**src/rtl/fft_frame_ctrl_if.sv**
```systemverilog
// Frame-controller signal bundle: start handshake, sample-buffer read, FFT strobes, status.
// master = controller side, slave = system/FFT side.
interface fft_frame_ctrl_if #(
  parameter int BEATS        = 32,
  parameter int MAX_INFLIGHT = 2
);
  localparam int AW = $clog2(BEATS);
  localparam int IW = $clog2(MAX_INFLIGHT) + 1;

  logic          start;
  logic          bank_sel;
  logic          start_ready;
  logic          mem_rd_en;
  logic [AW:0]   mem_rd_addr;
  logic          fft_valid_in;
  logic          fft_valid_out;
  logic [AW-1:0] out_beat_idx;
  logic          frame_done;
  logic [IW-1:0] inflight;
  logic          busy;
  logic          clr_err;
  logic          err_unexp;
  logic          err_timeout;

  modport master (
    input  start, bank_sel, fft_valid_out, clr_err,
    output start_ready, mem_rd_en, mem_rd_addr, fft_valid_in, out_beat_idx,
           frame_done, inflight, busy, err_unexp, err_timeout
  );

  modport slave (
    output start, bank_sel, fft_valid_out, clr_err,
    input  start_ready, mem_rd_en, mem_rd_addr, fft_valid_in, out_beat_idx,
           frame_done, inflight, busy, err_unexp, err_timeout
  );
endinterface

```
**src/rtl/fft_frame_ctrl.sv**
```systemverilog
// FFT frame sequencer: feeds BEATS buffer reads per accepted start, tracks frames in flight, flags errors.
// Reads start the cycle after accept; start is refused (never queued) while start_ready is low.
module fft_frame_ctrl #(
  parameter int BEATS        = 32,
  parameter int MAX_INFLIGHT = 2,
  parameter int TIMEOUT      = 128
) (
  input  logic             clk,
  input  logic             rst,
  fft_frame_ctrl_if.master bus
);
  localparam int AW = $clog2(BEATS);
  localparam int IW = $clog2(MAX_INFLIGHT) + 1;
  localparam int WW = $clog2(TIMEOUT + 1);
  localparam logic [AW-1:0] LAST     = AW'(BEATS - 1);
  localparam logic [IW-1:0] MAXF     = IW'(MAX_INFLIGHT);
  localparam logic [WW-1:0] TMO      = WW'(TIMEOUT);
  localparam logic [WW-1:0] TMO_PREV = WW'(TIMEOUT - 1);

  typedef enum logic {IDLE, FEED} state_t;

  state_t        state_q, state_d;
  logic [AW-1:0] feed_cnt_q, feed_cnt_d;
  logic [AW-1:0] out_cnt_q, out_cnt_d;
  logic          bank_q, bank_d;
  logic [IW-1:0] inflight_q, inflight_d;
  logic [WW-1:0] wd_q, wd_d;
  logic          vin_q, done_q, done_d, busy_q, busy_d;
  logic          unexp_q, unexp_d, tmo_q, tmo_d;
  logic          accept, have_frames, beat_ok, unexp_evt, wd_run, tmo_evt;

  // A frame_done in this cycle frees a slot, so a start can be taken even at the limit.
  assign bus.start_ready = ((state_q == IDLE) || (feed_cnt_q == LAST)) &&
                           ((inflight_q < MAXF) || done_q);
  assign accept = bus.start && bus.start_ready;

  always_comb begin
    state_d    = state_q;
    feed_cnt_d = feed_cnt_q;
    bank_d     = bank_q;
    case (state_q)
      IDLE: begin
        if (accept) begin
          state_d    = FEED;
          feed_cnt_d = '0;
          bank_d     = bus.bank_sel;
        end
      end
      FEED: begin
        if (feed_cnt_q == LAST) begin
          feed_cnt_d = '0;
          if (accept) begin
            bank_d = bus.bank_sel;
          end else begin
            state_d = IDLE;
          end
        end else begin
          feed_cnt_d = feed_cnt_q + AW'(1);
        end
      end
      default: state_d = IDLE;
    endcase
  end

  always_comb begin
    have_frames = (inflight_q != '0);
    beat_ok     = bus.fft_valid_out && have_frames;
    unexp_evt   = bus.fft_valid_out && !have_frames;

    out_cnt_d = out_cnt_q;
    if (beat_ok) begin
      out_cnt_d = (out_cnt_q == LAST) ? '0 : out_cnt_q + AW'(1);
    end
    done_d = beat_ok && (out_cnt_q == LAST);

    inflight_d = inflight_q;
    if (accept && !done_q) begin
      inflight_d = inflight_q + IW'(1);
    end else if (!accept && done_q) begin
      inflight_d = inflight_q - IW'(1);
    end

    // Watchdog only runs once feeding has finished; it holds during FEED.
    wd_run  = have_frames && (state_q == IDLE) && !bus.fft_valid_out;
    tmo_evt = wd_run && (wd_q == TMO_PREV);
    wd_d    = wd_q;
    if (!have_frames || bus.fft_valid_out) begin
      wd_d = '0;
    end else if (wd_run && (wd_q != TMO)) begin
      wd_d = wd_q + WW'(1);
    end

    unexp_d = unexp_evt || (unexp_q && !bus.clr_err);
    tmo_d   = tmo_evt || (tmo_q && !bus.clr_err);
    busy_d  = (state_d != IDLE) || (inflight_d != '0);
  end

  always_ff @(posedge clk or posedge rst) begin
    if (rst) begin
      state_q    <= IDLE;
      feed_cnt_q <= '0;
      out_cnt_q  <= '0;
      bank_q     <= 1'b0;
      inflight_q <= '0;
      wd_q       <= '0;
      vin_q      <= 1'b0;
      done_q     <= 1'b0;
      busy_q     <= 1'b0;
      unexp_q    <= 1'b0;
      tmo_q      <= 1'b0;
    end else begin
      state_q    <= state_d;
      feed_cnt_q <= feed_cnt_d;
      out_cnt_q  <= out_cnt_d;
      bank_q     <= bank_d;
      inflight_q <= inflight_d;
      wd_q       <= wd_d;
      vin_q      <= (state_q == FEED);
      done_q     <= done_d;
      busy_q     <= busy_d;
      unexp_q    <= unexp_d;
      tmo_q      <= tmo_d;
    end
  end

  assign bus.mem_rd_en    = (state_q == FEED);
  assign bus.mem_rd_addr  = {bank_q, feed_cnt_q};
  assign bus.fft_valid_in = vin_q;
  assign bus.out_beat_idx = out_cnt_q;
  assign bus.frame_done   = done_q;
  assign bus.inflight     = inflight_q;
  assign bus.busy         = busy_q;
  assign bus.err_unexp    = unexp_q;
  assign bus.err_timeout  = tmo_q;
endmodule
```
**src/flat_wrapper.sv**
```systemverilog
// flat-port wrapper written by rule: the top's interface ports become plain ports
module fft_frame_ctrl_flat 
#(
  parameter int BEATS        = 32,
  parameter int MAX_INFLIGHT = 2,
  parameter int TIMEOUT      = 128
)
  (clk, rst, bus_start, bus_bank_sel, bus_fft_valid_out, bus_clr_err, bus_start_ready, bus_mem_rd_en, bus_mem_rd_addr, bus_fft_valid_in, bus_out_beat_idx, bus_frame_done, bus_inflight, bus_busy, bus_err_unexp, bus_err_timeout);
  fft_frame_ctrl_if #(.BEATS(BEATS), .MAX_INFLIGHT(MAX_INFLIGHT)) bus_i ();
  input  logic clk;
  input  logic rst;
  input wire logic [$bits(bus_i.start)-1:0] bus_start;
  input wire logic [$bits(bus_i.bank_sel)-1:0] bus_bank_sel;
  input wire logic [$bits(bus_i.fft_valid_out)-1:0] bus_fft_valid_out;
  input wire logic [$bits(bus_i.clr_err)-1:0] bus_clr_err;
  output wire logic [$bits(bus_i.start_ready)-1:0] bus_start_ready;
  output wire logic [$bits(bus_i.mem_rd_en)-1:0] bus_mem_rd_en;
  output wire logic [$bits(bus_i.mem_rd_addr)-1:0] bus_mem_rd_addr;
  output wire logic [$bits(bus_i.fft_valid_in)-1:0] bus_fft_valid_in;
  output wire logic [$bits(bus_i.out_beat_idx)-1:0] bus_out_beat_idx;
  output wire logic [$bits(bus_i.frame_done)-1:0] bus_frame_done;
  output wire logic [$bits(bus_i.inflight)-1:0] bus_inflight;
  output wire logic [$bits(bus_i.busy)-1:0] bus_busy;
  output wire logic [$bits(bus_i.err_unexp)-1:0] bus_err_unexp;
  output wire logic [$bits(bus_i.err_timeout)-1:0] bus_err_timeout;
  assign bus_i.start = bus_start;
  assign bus_i.bank_sel = bus_bank_sel;
  assign bus_i.fft_valid_out = bus_fft_valid_out;
  assign bus_i.clr_err = bus_clr_err;
  assign bus_start_ready = bus_i.start_ready;
  assign bus_mem_rd_en = bus_i.mem_rd_en;
  assign bus_mem_rd_addr = bus_i.mem_rd_addr;
  assign bus_fft_valid_in = bus_i.fft_valid_in;
  assign bus_out_beat_idx = bus_i.out_beat_idx;
  assign bus_frame_done = bus_i.frame_done;
  assign bus_inflight = bus_i.inflight;
  assign bus_busy = bus_i.busy;
  assign bus_err_unexp = bus_i.err_unexp;
  assign bus_err_timeout = bus_i.err_timeout;
  fft_frame_ctrl #(.BEATS(BEATS), .MAX_INFLIGHT(MAX_INFLIGHT), .TIMEOUT(TIMEOUT)) u_core (.clk(clk), .rst(rst), .bus(bus_i));
endmodule
```
**config.mk**
```make
export PLATFORM = ihp-sg13g2
export DESIGN_NAME = fft_frame_ctrl_flat
export DESIGN_NICKNAME = d
export VERILOG_FILES = /design/src/rtl/fft_frame_ctrl_if.sv /design/src/rtl/fft_frame_ctrl.sv /design/src/flat_wrapper.sv
export SDC_FILE = /design/constraint.sdc
export NUM_CORES = 1
export LEC_CHECK = 0
export BUFFER_PORTS_ARGS = -buffer_cell sg13g2_buf_1
export CORE_MARGIN = 30
export CORE_UTILIZATION = 30
export DETAILED_ROUTE_END_ITERATION = 12
export GPL_TIMING_DRIVEN = 0
export PLACE_DENSITY = 0.56
export SLEW_MARGIN = 20
export SYNTH_ARGS = -nofsm -noshare
export SYNTH_HDL_FRONTEND = slang
export SYNTH_SLANG_ARGS = --single-unit
```
**constraint.sdc**
```tcl
create_clock -name clk -period 1.5 [get_ports clk]
set_input_delay 0.075 -clock clk [delete_from_list [all_inputs] [get_ports clk]]
set_output_delay 0.075 -clock clk [all_outputs]
set_load 0.02 [all_outputs]
```
* After elaboration in Yosys (flattened, before gate mapping) *
Cells that the tools add are included.

storage, ports and cells
  register bits after elaboration = 27
  input bits = 6
  logic and storage cells = 65

operators by class
  add/sub/neg operators = 5
  magnitude comparators = 1
  equal/unequal tests = 6
  mux-type cells = 14
  bitwise gates (word level) = 1
  reduce and logical (&&, ||, !) cells = 27

operator list
  cell                                                   number
  2-to-1 mux 8 bit                                       2
  2-to-1 mux 5 bit                                       3
  logical AND 1 bit                                      13
  adder 5 x 1 -> 5 bit, second input constant            2
  equality test 5 bit, second input constant             2
  case mux 5 bit (2 select lines)                        1
  adder 8 x 1 -> 8 bit, second input constant            1
  equality test 8 x 7 -> 1 bit, second input constant    1
  inequality test 8 bit, second input constant           1
  logical OR 1 bit                                       6
  nonzero test 2 bit                                     3
  zero test 1 bit                                        5
  2-to-1 mux 1 bit                                       4
  2-to-1 mux 2 bit                                       2
  case mux 1 bit (2 select lines)                        2
  adder 2 x 1 -> 2 bit, second input constant            1
  < comparator 2 bit, second input constant              1
  inequality test 2 x 1 -> 1 bit, second input constant  1
  inequality test 2 bit, second input constant           1
  subtractor 2 x 1 -> 2 bit, second input constant       1
  inverter 1 bit                                         1

* Logic depth before layout (Yosys ltp) *
Gate-level depths: netlist (run 1).

  depth after elaboration = 10
  mapped depth = 6
  mapped depth without buffers = 4

* Worst setup path before layout (run 1) *
No wires, ideal clock.

  kind = register to register
  start = register u_core.inflight_q[0], in the netlist u_core.bus.inflight[0]
  end = register u_core.out_cnt_q[4], in the netlist u_core.bus.out_beat_idx[4]
  library setup time = 0.125 ns
  arrival time = 0.838 ns
  slack = 0.537 ns
  stages on the path, launching flop included = 5
  path buffers = 0
  cells stage by stage = dfrbpq_1 > or2_1 > and4_1 > nand3_1 > xnor2_1

between the ends
  cells in the longest elaborated chain, start to end = 2

RTL lines
  item                    RTL line               source
  start, declared         fft_frame_ctrl.sv:26   logic [IW-1:0] inflight_q, inflight_d;
  start signal, assigned  fft_frame_ctrl.sv:116  inflight_q <= inflight_d;
  nonzero test 2 bit      fft_frame_ctrl.sv:66   have_frames = (inflight_q != '0);
  logical AND 1 bit       fft_frame_ctrl.sv:67   beat_ok = bus.fft_valid_out && have_frames;
  end signal, assigned    fft_frame_ctrl.sv:114  out_cnt_q <= out_cnt_d;
  end, declared           fft_frame_ctrl.sv:24   logic [AW-1:0] out_cnt_q, out_cnt_d;

Every way passes these cells.
A chain may end at the register's enable or synchronous reset.

* Worst setup path in the final report (run 1) *
  start = register u_core.state_q, in the netlist u_core.bus.mem_rd_en
  end = output bus_start_ready

between the ends
  cells in the longest elaborated chain, start to end = 3

RTL lines
  item                    RTL line               source
  start, declared         fft_frame_ctrl.sv:22   state_t state_q, state_d;
  start signal, assigned  fft_frame_ctrl.sv:112  state_q <= state_d;
  inverter 1 bit          fft_frame_ctrl.sv:33   assign bus.start_ready = ((state_q == IDLE) || (feed_cnt_q == LAST)) &&
  logical OR 1 bit        fft_frame_ctrl.sv:33
  logical AND 1 bit       fft_frame_ctrl.sv:33
  end, declared           flat_wrapper.sv:16     output wire logic [$bits(bus_i.start_ready)-1:0] bus_start_ready;

Every way passes these cells.

==> results of run 1 <==
==> state kept, by name, indices dropped and copies added (netlist names), 2 cells and up <==
signal,flops
u_core.bus.out_beat_idx,5
u_core.bus.inflight,2
u_core.feed_cnt_q,5
u_core.wd_q,8
==> metrics by stage <==
| stage | util [%] | hold slack, ns | instance area [µm²] | power [mW] | worst slack, ns |
|---|---|---|---|---|---|
| 6_report | 34.35 | 0.07733 | 2609 | 1.881 | 0.2974 |
| 5_1_grt | 34.35 | 0.06310 | 2609 | 1.968 | 0.2159 |
| 4_1_cts | 34.35 | 0.06441 | 2609 | 1.911 | 0.2741 |
| 3_5_place_dp | 33.33 | 0.2331 | 2531 | 1.641 | 0.3927 |
| 3_3_place_gp | 32.75 | 0.2263 | 2488 | 1.626 | 0.5007 |
| 2_1_floorplan | - | 0.1831 | 2306 | 1.503 | 0.5374 |
==> synth_stat cells, types with 2 or more instances <==
library cell	n	share of area [%]
a21o_1	2	1.1
a21oi_1	4	1.6
a22oi_1	3	1.4
and2_1	2	0.79
and4_1	3	1.9
dfrbpq_1	27	57
inv_1	13	3.1
nand2_1	9	2.8
nand2b_1	4	1.6
nand3_1	5	2.0
nand4_1	2	0.94
nor2_1	13	4.1
nor2b_1	2	0.79
nor3_1	5	2.0
o21ai_1	4	1.6
xnor2_1	13	8.2
xor2_1	3	1.9
==> placed cells by master, fill, tap and decap left out, types with 4 or more instances in the layout <==
cell      netlist  layout
buf_1           1      32
dfrbpq_1       27      27
inv_1          13      14
nor2_1         13      13
xnor2_1        13      13
nand2_1         9       9
buf_4           1       6
nor3_1          5       5
nand3_1         5       5
nand2b_1        4       4
a21oi_1         4       4
o21ai_1         4       4
==> report_power, final <==
part	internal [mW]	switching (mW)
Clock	0.125	0.140
Sequential	1.16	0.0902
Combinational	0.153	0.208
Total	1.44	0.438
==> cells by family (layout without fill, tap and decap cells) <==
logic type	count (synthesis)	after routing
xor+xnor	16	16
buf+inv	16	53
flops	27	27
mux	1	1
simple gates	50	50
compound gates	15	15
==> final timing paths <==
| check | start | slack (ns) | cells past startpoint | end |
|---|---|---|---|---|
| setup reg to reg | u_core.bus.mem_rd_en | 0.39 | 6 | u_core.bus.inflight[1] |
| min in group asynchronous | rst | 0.28 | 3 | u_core.bus.inflight[1] |
| hold / removal | bus_bank_sel | 0.08 | 2 | u_core.bank_q |
| max in group asynchronous | rst | 0.85 | 4 | u_core.bus.out_beat_idx[3] |
| hold reg to reg | u_core.bus.mem_rd_en | 0.24 | 0 | u_core.bus.fft_valid_in |
| setup / recovery | u_core.bus.mem_rd_en | 0.30 | 6 | bus_start_ready |
==> worst max-delay path: stages (launching register included) <==
cell	delay, ns
dfrbpq_1	0.21
buf_8	0.09
buf_1	0.15
inv_1	0.11
a21o_2	0.19
and2_1	0.08
buf_1	0.11
==> metal layers <==
metal | GRT usage (%) | part of all wire, %
Metal2 | 5.502 | 49
Metal3 | 4.663 | 50
Metal4 | 0 | 1.0
Metal5 | 0 | 0
==> layout make-up <==
class | count | area share, %
sequential | 27 | 50.70
multi-input combinational | 82 | 33.24
timing repair buffer | 31 | 8.623
clock buffer | 5 | 2.782
inverter | 13 | 2.712
buffer | 3 | 1.739
clock inverter | 1 | 0.2086
==> impl_metrics.tcl, run 1 <==
set metrics [dict create \
    outcome "finished clean" \
    avgSynthCellArea_um2 18.45 \
    cts_tree "built" \
    track_usage_pct 2.528 \
    fp.dieArea_mm2 0.02181 \
    insertion_delay_ns 0.19 \
    grt_overflow 0 \
    synthesis.area_mm2 0.002306 \
    hold_path.class "in -> reg" \
    drt_wl_total_um 3878 \
    cts_resized 0 \
    die_h_um 147.7 \
    yosys_register_bits 27 \
    grt_pass1_vias 954 \
    finalSetupTns_ns 0 \
    grt_pass1_wl_um 5904 \
    fillers 503 \
    wl_metal2_um 1889 \
    hold_viol_final 0 \
    fanout_violations 0 \
    synth_comb_area_leader "simple AND/OR/NAND/NOR gates" \
    muxShareOfSynthArea_pct 0.7868 \
    cp.required_ns 1.42 \
    vias 919 \
    syn_nets 131 \
    path_class "reg -> out" \
    worstPathMaxFanout 8 \
    clk_pin_slew_ns 0.04 \
    setup_viol 0 \
    n_antenna_cell 0 \
    fmax_mhz 831.6 \
    start_util_pct 30.36 \
    synth_ff_type "dfrbpq_1" \
    taps 0 \
    crit_path_end_kind "output port" \
    power_per_cell_area_mw_per_mm2 720.9 \
    synthCells 125 \
    finalCriticalPeriod_ns 1.203 \
    wl_metal4_um 39 \
    drc_errors 0 \
    cts-root-buf "buf_4" \
    fin_cells 162 \
    yosys_warnings 1 \
    register_area_mm2 0.001323 \
    multi_input_area_um2 867.3 \
    clock-sinks 27 \
    antenna_found_initial 0 \
    area_growth_pct 13.14 \
    rsz0062_at_grt "false" \
    start_kind "flop" \
    cap_violations 0 \
    p_leak_nw 318.4 \
    initialDrtViolationCount 26 \
    drive_above_1_share_pct 6.173 \
    core-area_mm2 0.007595 \
    ioPinCount 26 \
    num_rows 23 \
    drv_slew 0 \
    synth-compound-area-share_pct 6.919 \
    crit_arrival_ns 1.13 \
    drtPass1Iterations 3 \
    relSlewSlack_pct 90.50 \
    detail-route-antenna-nets 0 \
    placed_cells 156 \
    vdd_drop_max_mv 5.585 \
    cts_buffers 5 \
    routedWlPerCell_um 23.94 \
    routabilityCongestion 0.5315 \
    die_w_um 147.7 \
    htree_levels 2 \
    post-route-period-util_pct 80.17 \
    tightest_slew_ns 0.2383 \
    wl_metal3_um 1948 \
    io_buffers 25 \
    postCtsSetupBuffers 0 \
    grt_max_degree 9 \
    synth_xor_area_share_pct 10.07 \
    postCtsHoldBufs 0 \
    final_nets 169 \
    via_per_inst 5.673 \
    yosysSeqAreaShare_pct 57.36 \
    fin_skew_ns 0.003790 \
    yosys.cell_types.count 28 \
    dp_hpwl_um 3139 \
    synth_simple_gate_area_share_pct 19.83 \
    clk_path_buf_depth 2 \
]
(Power assumes the default switching activity.)
==> run 2, diff against run 1 <==
--- a/config.mk
+++ b/config.mk
@@ -10,7 +10,7 @@
 export CORE_UTILIZATION = 30
 export DETAILED_ROUTE_END_ITERATION = 12
 export GPL_TIMING_DRIVEN = 0
-export PLACE_DENSITY = 0.56
+export PLACE_DENSITY = 0.58
 export SLEW_MARGIN = 20
 export SYNTH_ARGS = -nofsm -noshare
 export SYNTH_HDL_FRONTEND = slang
==> constraint.sdc (replaced) <==
create_clock -name clk -period 0.98 [get_ports clk]
set_input_delay 0.049 -clock clk [delete_from_list [all_inputs] [get_ports clk]]
set_output_delay 0.049 -clock clk [all_outputs]
set_load 0.02 [all_outputs]
==> run 2 against run 1 <==
Against the previous run:
- the flow now finishes with violations (setup timing)
- worst setup slack got worse by 0.30 ns
- flip-flop and latch count did not move
- first-iteration DRC count rose by 15%
- power rose by 59%
- register-to-register slack got worse by 0.39 ns
- combinational power rose by 79%
- global-route usage rose by 0.078 points
- via count rose by 7.8%
- cell area rose by 6.6%
- critical path depth did not move
- hold slack got worse by 0.035 ns
- critical path type unchanged
- largest power group unchanged
- highest routed layer unchanged
==> impl_metrics.tcl, run 2 (synthesized netlist as in run 1, its figures left out) <==
set metrics [dict create \
    outcome "complete, but fails checks" \
    violations "setup timing" \
    grt_use_metal4_pct 0 \
    final_nets 183 \
    num_rows 23 \
    clk_pin_slew_ns 0.05 \
    fmax_mhz 1020 \
    post-route-period-util_pct 100.1 \
    clock-sinks 27 \
    routabilityCongestion 0.5316 \
    relSlewSlack_pct 90.89 \
    start_util_pct 30.36 \
    register_area_mm2 0.001335 \
    largest_reg_flops 8 \
    crit_path_end_kind "output port" \
    grt_max_degree 9 \
    cap_violations 0 \
    busiest_layer "Metal2" \
    mostFrequentLayoutCells "buf_1 (43), dfrbpq_1 (20), inv_1 (13), xnor2_1 (13), nor2_1 (12)" \
    hold_path.class "in -> reg" \
    grt_overflow 0 \
    worst_slack_ns -0.0005481 \
    clk_path_buf_depth 2 \
    core-area_mm2 0.007595 \
    dp_hpwl_um 3148 \
    post-place-ws_ns -0.1354 \
    vias 991 \
    routedWlPerCell_um 23.40 \
    cp.required_ns 0.93 \
    io_buffers 25 \
    multi_input_area_um2 881.8 \
    antenna_found_initial 0 \
    cts-root-buf "buf_4" \
    vdd_drop_max_mv 10.38 \
    via_per_inst 5.631 \
    fillers 495 \
    r2r-end "u_core.bank_q" \
    drt_wl_total_um 4119 \
    start_kind "flop" \
    drc_errors 0 \
    grt_pass1_vias 990 \
    regMostFlops "u_core.wd_q" \
    cts_tree "built" \
    worstPathMaxFanout 5 \
    drtPass1Iterations 4 \
    setup_viol 1 \
    grt_use_metal2_pct 5.815 \
    grt_pass1_wl_um 6177 \
    use_metal3_pct 4.695 \
    path_class "reg -> out" \
    taps 0 \
    ioPinCount 26 \
    cts_buffers 5 \
    power_mw 2.998 \
    die_h_um 147.7 \
    final_common_cell "buf_1" \
    fanout_violations 0 \
    hold_viol_final 0 \
    r2r_setup_slack_ns -0.0005 \
    drive_above_1_share_pct 13.07 \
    power_per_cell_area_mw_per_mm2 1078 \
    area_growth_pct 20.61 \
    fin_skew_ns 0.005899 \
    worst_hold_path.num_cells 2 \
    track_usage_pct 2.605 \
    fin_hold_ws_ns 0.04267 \
    fp.dieArea_mm2 0.02181 \
    insertion_delay_ns 0.20 \
    initialDrtViolationCount 30 \
    drv_slew 0 \
    die_w_um 147.7 \
    n_antenna_cell 0 \
    p_leak_nw 311.1 \
    whs_endpoint "u_core.bank_q" \
    detail-route-antenna-nets 0 \
    htree_levels 2 \
    hold_path.startpoint "bus_bank_sel" \
    final_core_util_pct 36.62 \
    crit_arrival_ns 0.93 \
    worst_r2r_path_depth 7 \
    finalCriticalPeriod_ns 0.9805 \
    rsz0062_at_grt "true" \
    tightest_slew_ns 0.2283 \
    r2r_start "u_core.bus.mem_rd_en" \
]
-- run 2: changes by cell type in the layout (fill, tap and decap cells not counted), moves of 2 or more --
cell and delta:
buf_1 +11, buf_2 +2, dfrbpq_1 -7, dfrbpq_2 +7
-- run 2: layout make-up --
class / count / share of cell area, %
buffer: 2 / 0.7828
clock buffer: 5 / 2.609
clock inverter: 1 / 0.1957
inverter: 13 / 2.609
multi-input combinational: 82 / 31.70
sequential: 27 / 48.01
timing repair buffer: 46 / 14.09
-- run 2: stage by stage --
stage | instances | TNS [ns] | instance area, µm²
floorplan | 125 | 0 | 2306
global route | 176 | -0.4706 | 2781
CTS | 167 | -0.0002966 | 2685
detailed placement | 157 | -0.7589 | 2538
global placement | 150 | -0.004724 | 2488
finish | 176 | -0.0005481 | 2781
-- run 2: what timing repair did --
item,4_1_cts,5_1_grt
setup buffers,5,9
hold buffers,0,0
resized for setup,13,3
pin swaps,4,5
setup endpoints to repair,11,10
-- run 2: power breakdown --
group | switching, mW | internal [mW]
combinational | 0.352 | 0.294
sequential | 0.136 | 1.80
clock | 0.229 | 0.192
-- run 2: critical path, stage by stage, from the launching register on --
cell and delay (ns):
dfrbpq_2 0.22, buf_16 0.08, buf_2 0.09, inv_2 0.04, a21o_2 0.14, and2_1 0.09
buf_8 0.08
-- run 2: metal layers --
layer	vias up	routed length (µm)
Metal5	-	0
Metal4	0	86
Metal3	15	2008
Metal2	433	2024
Metal1	543	-
-- run 2: worst max-delay path by stage --
| stage | to | cells after the start | startpoint | slack [ns] |
|---|---|---|---|---|
| 3_5_place_dp | u_core.wd_q[7] | 7 | u_core.bus.mem_rd_en | -0.14 |
| 4_1_cts | bus_start_ready | 4 | u_core.feed_cnt_q[0] | -0.0003 |
| 6_report | bus_start_ready | 6 | u_core.bus.mem_rd_en | -0.0005 |
| 2_1_floorplan | u_core.bus.out_beat_idx[4] | 4 | u_core.bus.inflight[0] | 0.02 |
| 5_1_grt | u_core.wd_q[6] | 7 | u_core.bus.mem_rd_en | -0.07 |
| 3_3_place_gp | u_core.bus.out_beat_idx[4] | 4 | u_core.bus.inflight[0] | -0.005 |
==> run 3, diff against run 2 <==
--- a/config.mk
+++ b/config.mk
@@ -15,3 +15,4 @@
 export SYNTH_ARGS = -nofsm -noshare
 export SYNTH_HDL_FRONTEND = slang
 export SYNTH_SLANG_ARGS = --single-unit
+export TNS_END_PERCENT = 5
==> run 3 against run 2 <==
Against the previous run:
- critical path type is now reg -> reg
- highest routed layer unchanged
- wire length down 1.6%
- hold slack improved by 0.0026 ns
- the run still ends with setup timing unresolved
- via count shrank 2.0%
- sequential share of layout area up 0.51 points
- clock power decreased by 1%
- count of clock-buffer cells in the layout unchanged
- non-clock buffer count shrank 4
- critical path depth up 1
==> impl_metrics.tcl, run 3 (synthesized netlist as in run 1, its figures left out) <==
set metrics [dict create \
    final_area_mm2 0.002752 \
    finalCriticalPeriod_ns 0.9804 \
    grt_pass1_vias 990 \
    final_common_cell "buf_1" \
    fmax_mhz 1020 \
    final_core_util_pct 36.24 \
    drtPass1Iterations 4 \
    via_per_inst 5.645 \
    clock-sinks 27 \
    fillers 494 \
    fin_skew_ns 0.004407 \
    initialDrtViolationCount 33 \
    ioPinCount 26 \
    relSlewSlack_pct 90.94 \
    tightest_slew_ns 0.2270 \
    grt_pass1_wl_um 6177 \
    routedWlPerCell_um 23.57 \
    mostFrequentLayoutCells "buf_1 (39), dfrbpq_1 (20), inv_1 (13), xnor2_1 (13), nor2_1 (12)" \
    antenna_found_initial 0 \
    final_nets 179 \
    cap_violations 0 \
    wl_metal2_um 1986 \
    wl_metal4_um 68 \
    path_class "reg -> reg" \
    power_mw 2.967 \
    cts_tree "built" \
    crit_path_end_kind "flop" \
    place_area_mm2 0.002538 \
    io_buffers 25 \
    n_antenna_cell 0 \
    setup_viol 1 \
    start_kind "flop" \
    post-place-ws_ns -0.1354 \
    drt_wl_total_um 4054 \
    routabilityCongestion 0.5316 \
    area_growth_pct 19.35 \
    die_h_um 147.7 \
    clk_pin_slew_ns 0.05 \
    track_usage_pct 2.605 \
    largest_reg_flops 8 \
    regMostFlops "u_core.wd_q" \
    power_per_cell_area_mw_per_mm2 1078 \
    worstPathMaxFanout 5 \
    fanout_violations 0 \
    insertion_delay_ns 0.19 \
    grt_max_degree 9 \
    htree_levels 2 \
    outcome "complete, but fails checks" \
    cts-root-buf "buf_4" \
    wl_metal3_um 1999 \
    post-route-period-util_pct 100.0 \
    hold_viol_final 0 \
    violations "setup timing" \
    num_rows 23 \
    worst_slack_ns -0.0004146 \
    cts_buffers 5 \
    start_util_pct 30.36 \
    taps 0 \
    finalSetupTns_ns -0.0004146 \
    drc_errors 0 \
    vdd_drop_max_mv 10.38 \
    drive_above_1_share_pct 13.37 \
    rsz0062_at_grt "true" \
    detail-route-antenna-nets 0 \
    vias 971 \
    die_w_um 147.7 \
    crit_arrival_ns 1.06 \
    drv_slew 0 \
    clk_path_buf_depth 2 \
    dp_hpwl_um 3148 \
    p_leak_nw 312.7 \
    core-area_mm2 0.007595 \
    grt_overflow 0 \
    cp.required_ns 1.06 \
    fp.dieArea_mm2 0.02181 \
    hold_path.class "in -> reg" \
]
run 3: what timing repair did:
| item | in CTS | in global routing |
|---|---|---|
| hold buffers | 0 | 0 |
| pin swaps | 4 | 5 |
| gates resized for setup | 13 | 3 |
| endpoints found under the setup margin | 11 | 10 |
| setup buffers | 5 | 5 |
run 3: worst max-delay path, stage by stage, from the launching register on:
cell and delay, ns:
dfrbpq_2 0.22, buf_16 0.08, buf_2 0.09, inv_2 0.05, a21o_2 0.14, buf_2 0.10, nand2b_1 0.05, mux2_1 0.15
run 3: final timing paths:
kind	slack, ns	startpoint	to	cells after the start
min in group asynchronous	0.34	rst	u_core.bus.inflight[1]	4
worst min-delay path	0.05	bus_bank_sel	u_core.bank_q	2
worst min register to register	0.29	u_core.bus.out_beat_idx[4]	u_core.bus.frame_done	2
worst max register to register	-0.0004	u_core.bus.mem_rd_en	u_core.bank_q	7
max in group asynchronous	0.52	rst	u_core.bus.busy	4
worst max-delay path	-0.0004	u_core.bus.mem_rd_en	u_core.bank_q	7
run 3: metal layers:
metal / vias to the layer above / GRT usage, % / share of wire, %
Metal5: - / 0 / 0
Metal1: 536 / - / -
Metal4: 0 / 0 / 1.7
Metal2: 421 / 5.815 / 49
Metal3: 14 / 4.695 / 49
run 3: final cells by class:
| class | count | area, µm² | share of cell area, % |
|---|---|---|---|
| Buffer | 2 | 21.77 | 0.7910 |
| Clock buffer | 5 | 72.58 | 2.637 |
| Clock inverter | 1 | 5.443 | 0.1978 |
| Inverter | 13 | 72.58 | 2.637 |
| Multi-Input combinational cell | 82 | 881.8 | 32.04 |
| Sequential cell | 27 | 1335 | 48.52 |
| Timing Repair Buffer | 42 | 362.9 | 13.18 |
run 3: report_power, final:
group          total (mW)  internal, mW  switching (mW)
logic               0.611         0.278           0.334
clock network       0.415         0.192           0.223
registers            1.94          1.80           0.145
run 3: per-stage QoR:
step           hold slack (ns)  std cells
2_1_floorplan           0.1571        125
3_3_place_gp            0.2267        150
3_5_place_dp            0.2339        157
4_1_cts                0.03888        167
5_1_grt                0.03618        172
6_report               0.04531        172
